$ cat src/rtl/esc_pkg.sv
// esc_pkg: constants and state type shared by the ESC PWM generator and decoder
package esc_pkg;
  localparam int ESC_BASE = 50000;
  localparam int ESC_SCALE = 3;
  localparam int ESC_PERIOD = 2 ** 20;
  localparam int ESC_SPEED_W = 11;
  localparam int ESC_OFF_W = 10;
  localparam int ESC_TIMEOUT = 2 * ESC_PERIOD;
  localparam int ESC_VAL_W = 12;
  typedef enum logic [1:0] {ARM, WAIT_RISE, BASE_CNT, MEAS} esc_dec_state_t;
endpackage

$ cat src/rtl/pwm_sync_edge.sv
// pwm_sync_edge: 2-flop synchronizer plus delay flop; ports clk, rst_n, pwm in; level, rise, fall out
module pwm_sync_edge (
  input  logic clk,
  input  logic rst_n,
  input  logic pwm,
  output logic level,
  output logic rise,
  output logic fall
);
  logic s1, s2, d;
  always_ff @(posedge clk or negedge rst_n)
    if (!rst_n) begin
      s1 <= 1'b0;
      s2 <= 1'b0;
      d  <= 1'b0;
    end else begin
      s1 <= pwm;
      s2 <= s1;
      d  <= s2;
    end
  assign level = s2;
  assign rise  = s2 & ~d;
  assign fall  = ~s2 & d;
endmodule

$ cat src/rtl/esc_pwm_decoder.sv
// esc_pwm_decoder: recovers speed word from pulse high time H = BASE + SCALE*value; ports clk, rst_n, PWM in; speed_meas, vld, pulse_err, timeout out
module esc_pwm_decoder
  import esc_pkg::*;
#(
  parameter int BASE    = ESC_BASE,
  parameter int SCALE   = ESC_SCALE,
  parameter int TIMEOUT = ESC_TIMEOUT,
  parameter int VAL_W   = ESC_VAL_W
) (
  input  logic             clk,
  input  logic             rst_n,
  input  logic             PWM,
  output logic [VAL_W-1:0] speed_meas,
  output logic             vld,
  output logic             pulse_err,
  output logic             timeout
);
  localparam int BW = $clog2(BASE + 1);
  localparam int PW = (SCALE > 1) ? $clog2(SCALE) : 1;
  localparam int TW = $clog2(TIMEOUT + 1);
  localparam logic [VAL_W-1:0] VMAX = {VAL_W{1'b1}};
  esc_dec_state_t state, state_n;
  logic lvl, rise, fall;
  logic [BW-1:0] base_cnt, base_n;
  logic [PW-1:0] presc, presc_n;
  logic [VAL_W-1:0] val, val_n, speed_n;
  logic [TW-1:0] tcnt, tcnt_n;
  logic [1:0] fill, fill_n;
  logic vld_n, err_n, to_n;
  pwm_sync_edge u_sync (.clk(clk), .rst_n(rst_n), .pwm(PWM), .level(lvl), .rise(rise), .fall(fall));
  always_comb begin
    state_n = state;
    base_n  = base_cnt;
    presc_n = presc;
    val_n   = val;
    speed_n = speed_meas;
    vld_n   = 1'b0;
    err_n   = 1'b0;
    // synchronizer outputs are reset values until two edges have sampled PWM
    fill_n  = (fill == 2'd2) ? fill : fill + 2'd1;
    case (state)
      ARM: if (fill == 2'd2 && !lvl) state_n = WAIT_RISE;
      WAIT_RISE: if (rise) begin
        state_n = BASE_CNT;
        base_n  = BW'(1);
      end
      BASE_CNT: if (fall) begin
        err_n   = 1'b1;
        state_n = WAIT_RISE;
      end else if (lvl) begin
        base_n = base_cnt + 1'b1;
        if (base_n == BW'(BASE)) begin
          state_n = MEAS;
          val_n   = '0;
          presc_n = '0;
        end
      end
      MEAS: if (fall) begin
        speed_n = val;
        vld_n   = 1'b1;
        state_n = WAIT_RISE;
      end else if (lvl) begin
        presc_n = (presc == PW'(SCALE - 1)) ? '0 : presc + 1'b1;
        val_n   = (presc == PW'(SCALE - 1) && val != VMAX) ? val + 1'b1 : val;
      end
      default: state_n = ARM;
    endcase
    tcnt_n = rise ? '0 : (tcnt == TW'(TIMEOUT)) ? tcnt : tcnt + 1'b1;
    to_n   = vld_n ? 1'b0 : (timeout | (tcnt_n == TW'(TIMEOUT)));
  end
  always_ff @(posedge clk or negedge rst_n)
    if (!rst_n) begin
      state      <= ARM;
      base_cnt   <= '0;
      presc      <= '0;
      val        <= '0;
      tcnt       <= '0;
      fill       <= '0;
      speed_meas <= '0;
      vld        <= 1'b0;
      pulse_err  <= 1'b0;
      timeout    <= 1'b0;
    end else begin
      state      <= state_n;
      base_cnt   <= base_n;
      presc      <= presc_n;
      val        <= val_n;
      tcnt       <= tcnt_n;
      fill       <= fill_n;
      speed_meas <= speed_n;
      vld        <= vld_n;
      pulse_err  <= err_n;
      timeout    <= to_n;
    end
endmodule
$ cat config.mk
export PLATFORM = ihp-sg13g2
export DESIGN_NAME = esc_pwm_decoder
export DESIGN_NICKNAME = d
export VERILOG_FILES = /design/src/rtl/esc_pkg.sv /design/src/rtl/pwm_sync_edge.sv /design/src/rtl/esc_pwm_decoder.sv
export SDC_FILE = /design/constraint.sdc
export NUM_CORES = 1
export LEC_CHECK = 0
export ABC_AREA = 1
export BUFFER_PORTS_ARGS = -buffer_cell sg13g2_buf_2
export CAP_MARGIN = 20
export CELL_PAD_IN_SITES_DETAIL_PLACEMENT = 0
export CELL_PAD_IN_SITES_GLOBAL_PLACEMENT = 2
export CORE_MARGIN = 20
export CORE_UTILIZATION = 43
export DETAILED_ROUTE_END_ITERATION = 10
export PLACE_DENSITY = 0.95
export SLEW_MARGIN = 20
export SYNTH_ARGS = -nofsm -noshare
export SYNTH_HDL_FRONTEND = slang
export SYNTH_SLANG_ARGS = --single-unit
$ cat constraint.sdc
create_clock -name clk -period 4.2 [get_ports clk]
set_input_delay 0.42 -clock clk [delete_from_list [all_inputs] [get_ports clk]]
set_output_delay 0.42 -clock clk [all_outputs]
set_load 0.02 [all_outputs]
[Word-level counts from Yosys, hierarchy flattened]
Cells that the tools add are included.
Storage, ports and cells
  word-level logic and storage cells: 85
  bits in registers: 74
  bits of input ports: 3
Cells by class
  muxes and demuxes: 31
  add/sub/neg operators: 5
  equal/unequal tests: 20
  bitwise operators: 5
  reduce and logical (&&, ||, !) cells: 11
Operator list (count)
  2-to-1 mux 12 bit: 6
  2-to-1 mux 16 bit: 3
  == test 22 bit (second input constant): 2
  2-to-1 mux 22 bit: 2
  case mux 16 bit (2 select lines): 1
  2-to-1 mux 2 bit: 12
  case mux 12 bit (2 select lines): 1
  adder 22 x 1 -> 22 bit (second input constant): 1
  adder 16 x 1 -> 16 bit (second input constant): 1
  == test 16 bit (second input constant): 1
  inequality test 2 bit (second input constant): 7
  adder 12 x 1 -> 12 bit (second input constant): 1
  inequality test 12 bit (second input constant): 1
  == test 2 bit (second input constant): 4
  case mux 2 bit (4 select lines): 1
  AND reduction 7 bit: 1
  AND reduction 6 bit: 1
  AND reduction 5 bit: 1
  adder 2 x 1 -> 2 bit (second input constant): 2
  2-to-1 mux 1 bit: 4
  inequality test 2 x 1 -> 1 bit (second input constant): 2
  case mux 2 bit (2 select lines): 1
  AND reduction 4 bit: 1
  nonzero test 2 bit: 2
  other kinds (10): 13

[Logic depth before layout (Yosys ltp)]
Gate-level depths: netlist of run 1.
  word-level depth: 6
  mapped depth: 18
  mapped depth without buffers: 18

[By module]
From an unflattened synthesis of run 1, not the netlist that was laid out.
Unflattened totals
  cells, all modules: 439
  area total of the unflattened synthesis: 6635.2 µm²
By module, submodules not included
  esc_pwm_decoder: cells each 432, sequential area each 3478.2 µm², area an instance 6452.0 µm², instances 1
  pwm_sync_edge: cells each 7, sequential area each 147.0 µm², area an instance 183.3 µm², instances 1

[Least setup slack after synthesis of run 1]
No wires, ideal clock.
  path type: register -> register
  start point: register base_cnt[0]
  end point: register val[4]
  arrival: 1.769 ns
  setup slack: 2.304 ns
  library setup time: 0.126 ns
  path buffers: 1
  cell stages (with the launch flop): 19
  path through: dfrbpq_1 > nand2_2 > nor2_2 > nand2_2 > nor3_2 > nand3_1 > nand2b_2 > nor2_2 > nand3_1 > nor2_2 > nand2_1 > xnor2_1 > nand3_1 > nand2_2 > nand2b_2 > nor2b_2 > buf_8 > nand2_1 > o21ai_1
On the way
  word-level cells in the longest chain between the ends: 4
Ends and longest elaborated chain
  start, declared: RTL line esc_pwm_decoder.sv:24  | logic [BW-1:0] base_cnt, base_n;
  start signal, assigned: RTL line esc_pwm_decoder.sv:85  | base_cnt <= base_n;
  adder 16 x 1 -> 16 bit: RTL line esc_pwm_decoder.sv:51  | base_n = base_cnt + 1'b1;
  == test 16 bit: RTL line esc_pwm_decoder.sv:52  | if (base_n == BW'(BASE)) begin
  inequality test 2 bit (no source line)
  AND reduction 7 bit (no source line)
  end signal, assigned: RTL line esc_pwm_decoder.sv:87  | val <= val_n;
  end, declared: RTL line esc_pwm_decoder.sv:26  | logic [VAL_W-1:0] val, val_n, speed_n;
Every way passes these cells.
A chain may end at the register's enable or synchronous reset.

[Worst setup path after layout of run 1]
Same ends and word-level chain as after synthesis.

==> results of run 1 <==
## per-stage QoR
stage          setup slack (ps)   util  instances  hold slack [ps]
2_1_floorplan              2300      -        438              184
3_3_place_gp               2010  0.457        470              185
3_5_place_dp               1920  0.457        470              190
4_1_cts                    1890  0.486        493              162
5_1_grt                    1590  0.486        493              144
6_report                   1890  0.486        493              176
## power by group through the flow
stage / Sequential [µW] / Combinational, µW / Clock (µW)
after floorplan: 1200 / 179 / 0
after global routing: 1170 / 349 / 515
after CTS: 1170 / 312 / 487
after global placement: 1170 / 305 / 0
final: 1160 / 305 / 475
after detailed placement: 1170 / 310 / 0
## layer usage
layer / up-vias / part of all wire / global-route usage / routed length [µm]
Metal3: 20 / 0.45 / 0.0866 / 4300
Metal2: 1252 / 0.54 / 0.131 / 5140
Metal1: 1562 / - / - / -
Metal5: - / 0 / 0 / 0
Metal4: 0 / 0.014 / 0 / 131
## worst register-to-register path, stage by stage, from the launching register on
cell and delay [ps]:
dfrbpq_1 220, nand2_2 80, nor2_2 80, nand2_2 80, nor3_2 130, nand3_1 160, nand2b_2 160, nor2_2 80
nand3_1 130, nor2_2 90, nand2_1 90, xnor2_1 100, nand3_1 100, nand2_2 50, nand2b_2 90, nor2b_2 70
buf_1 170, buf_1 180, nand2_1 80, o21ai_1 40
## state kept, by name, summed over array words and instances (netlist names)
name,flops
base_cnt,16
fill,2
presc,2
pulse_err,1
speed_meas,12
state,2
tcnt,22
timeout,1
u_sync.d,1
u_sync.level,1
u_sync.s1,1
val,12
vld,1
## worst max-delay path by stage
stage | to | depth (start not counted) | slack [ps] | start
floorplan | val[4] | 18 | 2300 | base_cnt[0]
global placement | val[4] | 19 | 2010 | base_cnt[0]
detailed placement | val[4] | 19 | 1920 | base_cnt[0]
CTS | val[4] | 19 | 1890 | base_cnt[0]
global route | val[4] | 19 | 1590 | base_cnt[0]
finish | val[4] | 19 | 1890 | base_cnt[0]
## cells in the final DEF, fill, tap and decap left out, types with 3 or more instances in the layout
cell type / count
dfrbpq_1: 74
nand2_1: 70
nor2_1: 70
inv_1: 69
nand3_1: 32
a21oi_1: 30
o21ai_1: 24
buf_1: 21
buf_2: 17
buf_8: 16
nor3_1: 14
nand2b_1: 12
nor2_2: 6
xnor2_1: 5
nand2_2: 4
nor3_2: 4
nand4_1: 3
nor4_1: 3
xor2_1: 3
nor2b_1: 3
mux2_1: 3
## final cells by class
| class | instances | area [µm²] | share of cell area |
|---|---|---|---|
| Clock buffer | 17 | 392 | 0.0539 |
| Clock inverter | 6 | 32.7 | 0.00449 |
| Inverter | 63 | 343 | 0.0471 |
| Multi-Input combinational cell | 295 | 2570 | 0.354 |
| Sequential cell | 74 | 3630 | 0.498 |
| Timing Repair Buffer | 38 | 307 | 0.0422 |
## kinds of logic (layout without fill, tap and decap cells)
kind of cell / count (synthesis) / after routing / synth area share
compound gates: 56 / 56 / 0.0776
xor+xnor: 8 / 8 / 0.0175
buf+inv: 69 / 124 / 0.0633
flops: 74 / 74 / 0.548
mux: 3 / 3 / 0.00822
simple gates: 228 / 228 / 0.286
==> impl_metrics.env, run 1 <==
export IMPL_violations="fanout limit"
export IMPL_cp_cell_sequence="nand2_2, nor2_2, nand2_2, nor3_2, nand3_1, nand2b_2, nor2_2, nand3_1, nor2_2, nand2_1, xnor2_1, nand3_1, nand2_2, nand2b_2, nor2b_2, buf_1, buf_1, nand2_1, o21ai_1"
export IMPL_first_pass_iters=4
export IMPL_yosysMostFrequentCell="dfrbpq_1"
export IMPL_netSwitchingFraction=0.220
export IMPL_worst_pin_slew_ps=242
export IMPL_drc=0
export IMPL_htreeDepth=4
export IMPL_status="complete, but fails checks"
export IMPL_powerDensity_mw_per_mm2=267
export IMPL_hold_buffers=0
export IMPL_p_clk_frac=0.244
export IMPL_synth_area_leader_cell="dfrbpq_1"
export IMPL_finalMaxSlewViolations=0
export IMPL_n_antenna_cell=0
export IMPL_crit_path_max_incr_delay_ps=220
export IMPL_synth_seq_area_share=0.548
export IMPL_hold_viol_final=0
export IMPL_hp_start="PWM"
export IMPL_syn_inst=438
export IMPL_cts_sinks=74
export IMPL_cap_violations=0
export IMPL_grt_max_degree=17
export IMPL_synth_top_cell_area_share=0.548
export IMPL_drive_above_1_share=0.103
export IMPL_syn_area_per_cell_um2=15.1
export IMPL_synthDistinctLibCells=27
export IMPL_slowest_stage="dfrbpq_1"
export IMPL_synth_seq_cells=74
export IMPL_cts_tree="done"
export IMPL_postCtsSetupBuffers=0
export IMPL_rows=32
export IMPL_required_ps=4400
export IMPL_start_util=0.442
export IMPL_first_iter_violations=69
export IMPL_grt_setup_unrepaired="false"
export IMPL_num_fill_cells=891
export IMPL_r2r_cells=19
export IMPL_totalPowerFinal_uw=1950
export IMPL_seqPwrFrac=0.599
export IMPL_portBuffers=17
export IMPL_die_y_um=164
export IMPL_synth_top_cells_by_count="74 x dfrbpq_1, 70 x nand2_1, 70 x nor2_1"
export IMPL_power_switching_uw=427
export IMPL_grt_first_pass_wirelength_mm=16.6
export IMPL_syn_area_mm2=0.00662
export IMPL_path_max_fanout=8
export IMPL_comb_power_share=0.157
export IMPL_place_gp_congestion=0.472
export IMPL_skew_ps=4.75
export IMPL_fmax_mhz=433
export IMPL_overflow=0
export IMPL_wl_per_cell_um=19.4
export IMPL_clk_latency_ps=330
export IMPL_ys_flop_type="dfrbpq_1"
export IMPL_maxSlewHeadroom=0.903
export IMPL_fanout_violations=1
export IMPL_synth_area_leaders="dfrbpq_1 55%, nand2_1 7.7%, nor2_1 7.7%, inv_1 5.2%, nand3_1 4.4%"
export IMPL_synth_nets=441
export IMPL_n_tap_cell=0
export IMPL_via_per_inst=5.75
export IMPL_clockRootBuffer="buf_4"
export IMPL_critPathKind="reg2reg"
export IMPL_crit_family="simple AND/OR/NAND/NOR gates"
export IMPL_hold_depth=1
export IMPL_cts_buffers=17
export IMPL_fin_area_mm2=0.00727
export IMPL_cts_max_path_buffers=2
export IMPL_rrSetupSlack_ps=1890
export IMPL_die_area_mm2=0.0269
export IMPL_grtUsageTotal=0.0531
export IMPL_ant_nets=0
export IMPL_grt_pass1_vias=2933
export IMPL_ios=18
export IMPL_setup_worst_path_start_class="register"
export IMPL_cp_arrival_ps=2510
export IMPL_clk_transition_reported_paths_ps=30
export IMPL_endpoint_kind="register"
export IMPL_rr_endpoint="val[4]"
export IMPL_hpwl_mm=7.20
export IMPL_vias=2834
export IMPL_rr_startpoint="base_cnt[0]"
export IMPL_cts_resized=0
export IMPL_hp_class="in2reg"
export IMPL_antenna_found_initial=0
export IMPL_routed_wl_mm=9.57
export IMPL_ir_worst_vdd_v=0.00509
export IMPL_finalSetupTns_ps=0
export IMPL_finalSetupViolCount=0
export IMPL_crit_buf_inv=2
export IMPL_fin_crit_ps=2310
export IMPL_final_nets=492
export IMPL_ys_warn_count=1
export IMPL_post_route_period_util=0.549
export IMPL_syn2layout_area_growth_pct=9.90
export IMPL_placed_area_mm2=0.00685
export IMPL_min_to="u_sync.s1"
export IMPL_p_int_uw=1520
export IMPL_coreArea_mm2=0.0150
export IMPL_p_leak_uw=0.511
export IMPL_die_w_um=164
No activity file was read; power rests on OpenSTA's default activity.
==> run 2: changes to the inputs <==
--- a/config.mk
+++ b/config.mk
@@ -11,9 +11,9 @@
 export CELL_PAD_IN_SITES_DETAIL_PLACEMENT = 0
 export CELL_PAD_IN_SITES_GLOBAL_PLACEMENT = 2
 export CORE_MARGIN = 20
-export CORE_UTILIZATION = 43
+export CORE_UTILIZATION = 40
 export DETAILED_ROUTE_END_ITERATION = 10
-export PLACE_DENSITY = 0.95
+export PLACE_DENSITY = 0.89
 export SLEW_MARGIN = 20
 export SYNTH_ARGS = -nofsm -noshare
 export SYNTH_HDL_FRONTEND = slang
==> constraint.sdc (replaced) <==
create_clock -name clk -period 2.3 [get_ports clk]
set_input_delay 0.23 -clock clk [delete_from_list [all_inputs] [get_ports clk]]
set_output_delay 0.23 -clock clk [all_outputs]
set_load 0.02 [all_outputs]
==> impl_metrics.env, run 2 (synthesis gave the netlist of run 1 again) <==
export IMPL_top_layer_used="Metal4"
export IMPL_wl_per_cell_um=19.4
export IMPL_vias=2790
export IMPL_required_ps=2520
export IMPL_p_clk_frac=0.246
export IMPL_finalSetupTns_ps=0
export IMPL_cp_arrival_ps=2290
export IMPL_path_max_fanout=8
export IMPL_via_per_inst=5.58
export IMPL_p_int_uw=2780
export IMPL_largest_reg_flops=22
export IMPL_grt_max_degree=17
export IMPL_slowest_stage="dfrbpq_1"
export IMPL_coreArea_mm2=0.0160
export IMPL_worst_pin_slew_ps=299
export IMPL_drive_above_1_share=0.110
export IMPL_finalMaxSlewViolations=0
export IMPL_maxSlewHeadroom=0.881
export IMPL_crit_family="simple AND/OR/NAND/NOR gates"
export IMPL_antenna_found_initial=0
export IMPL_fin_cells=500
export IMPL_mostFrequentLayoutCell="dfrbpq_1"
export IMPL_hp_class="in2async"
export IMPL_cts_tree="done"
export IMPL_clockRootBuffer="buf_4"
export IMPL_n_tap_cell=0
export IMPL_finalSetupViolCount=0
export IMPL_htreeDepth=4
export IMPL_wl_metal4_um=102
export IMPL_clk_transition_reported_paths_ps=30
export IMPL_whs_ps=122
export IMPL_fanout_violations=1
export IMPL_crit_buf_inv=2
export IMPL_syn2layout_area_growth_pct=11.1
export IMPL_die_w_um=169
export IMPL_cap_violations=0
export IMPL_start_util=0.414
export IMPL_post_route_util=0.460
export IMPL_status="complete, but fails checks"
export IMPL_fin_area_mm2=0.00735
export IMPL_seqPwrFrac=0.597
export IMPL_routed_wl_mm=9.70
export IMPL_top_regs="tcnt (22), base_cnt (16)"
export IMPL_powerDensity_mw_per_mm2=484
export IMPL_hpwl_mm=7.18
export IMPL_endpoint_kind="register"
export IMPL_cts_max_path_buffers=2
export IMPL_first_pass_iters=4
export IMPL_rows=33
export IMPL_placed_area_mm2=0.00686
export IMPL_comb_power_share=0.157
export IMPL_fin_crit_ps=2080
export IMPL_skew_ps=9.50
export IMPL_crit_path_max_incr_delay_ps=220
export IMPL_post_route_period_util=0.903
export IMPL_n_antenna_cell=0
export IMPL_cts_buffers=17
export IMPL_violations="fanout limit"
export IMPL_power_switching_uw=782
export IMPL_overflow=0
export IMPL_rrSetupSlack_ps=220
export IMPL_cp_cell_sequence="nand2_2, nor2_2, nand2_2, nor3_2, nand3_1, nand2b_2, nor2_2, nand3_1, buf_1, xnor2_1, and2_1, nand3_1, nand2_2, nand2b_2, nor2b_2, buf_4, nand2_1, o21ai_1"
export IMPL_portBuffers=17
export IMPL_critPathKind="reg2reg"
export IMPL_die_y_um=169
export IMPL_routedLengthmetal2_mm=5.33
export IMPL_p_leak_uw=0.567
export IMPL_clk_latency_ps=340
export IMPL_grt_setup_unrepaired="true"
export IMPL_top_register="tcnt"
export IMPL_first_iter_violations=92
export IMPL_drc=0
export IMPL_ir_worst_vdd_v=0.0110
export IMPL_grt_pass1_vias=2979
export IMPL_place_gp_congestion=0.472
export IMPL_ant_nets=0
export IMPL_wl_metal3_mm=4.27
export IMPL_die_area_mm2=0.0284
export IMPL_ios=18
export IMPL_dp_cells=471
export IMPL_grt_first_pass_wirelength_mm=16.5
export IMPL_layout_common_cells="74 x dfrbpq_1, 70 x nand2_1, 70 x nor2_1"
export IMPL_hold_viol_final=0
export IMPL_grtUsageTotal=0.0502
export IMPL_cts_sinks=74
export IMPL_setup_worst_path_start_class="register"
export IMPL_fmax_mhz=481
export IMPL_final_nets=499
export IMPL_netSwitchingFraction=0.220
[run 2: layout make-up]
type,instances,area [µm²]
clock inverters,6,32.7
fillers,986,8630
clock buffers,17,392
flip-flops and latches,74,3630
repair buffers,45,385
inverters,63,343
multi-input cells,295,2570
[run 2: per-layer routing]
metal	up-vias	global-route usage
Metal5	-	0
Metal4	0	0
Metal3	14	0.0804
Metal2	1201	0.126
Metal1	1575	-
[run 2: timing repair]
action                                  CTS  global route
setup buffers                             0             5
endpoints found under the setup margin    0            13
hold buffers                              1             0
hold endpoints to repair                  1             0
gates resized for setup                   0             5
[run 2: final timing paths]
check                            start            end  cells past startpoint
setup / recovery           base_cnt[0]         val[4]                     18
hold / removal                   rst_n  speed_meas[8]                      1
setup reg to reg           base_cnt[0]         val[4]                     18
hold reg to reg              u_sync.s1   u_sync.level                      0
max in group asynchronous        rst_n    base_cnt[8]                      4
min in group clk             u_sync.s1   u_sync.level                      0
[run 2: worst reg2reg max path, stage by stage (launching register included)]
cell	delay [ps]
dfrbpq_1	220
nand2_2	70
nor2_2	70
nand2_2	80
nor3_2	110
nand3_1	150
nand2b_2	160
nor2_2	80
nand3_1	120
buf_1	100
xnor2_1	90
and2_1	110
nand3_1	90
nand2_2	50
nand2b_2	90
nor2b_2	110
buf_4	140
nand2_1	60
o21ai_1	40
[run 2: through the flow]
step	power, µW	setup slack (ps)
2_1_floorplan	2510	404
3_3_place_gp	2690	232
3_5_place_dp	2700	134
4_1_cts	3590	119
5_1_grt	3720	0.0244
6_report	3560	223
[run 2: power by group through the flow]
stage / sequential (µW) / clock (µW) / combinational, µW
3_5_place_dp: 2140 / 0 / 562
4_1_cts: 2130 / 898 / 562
5_1_grt: 2140 / 946 / 632
3_3_place_gp: 2140 / 0 / 557
6_report: 2130 / 877 / 559
2_1_floorplan: 2180 / 0 / 327
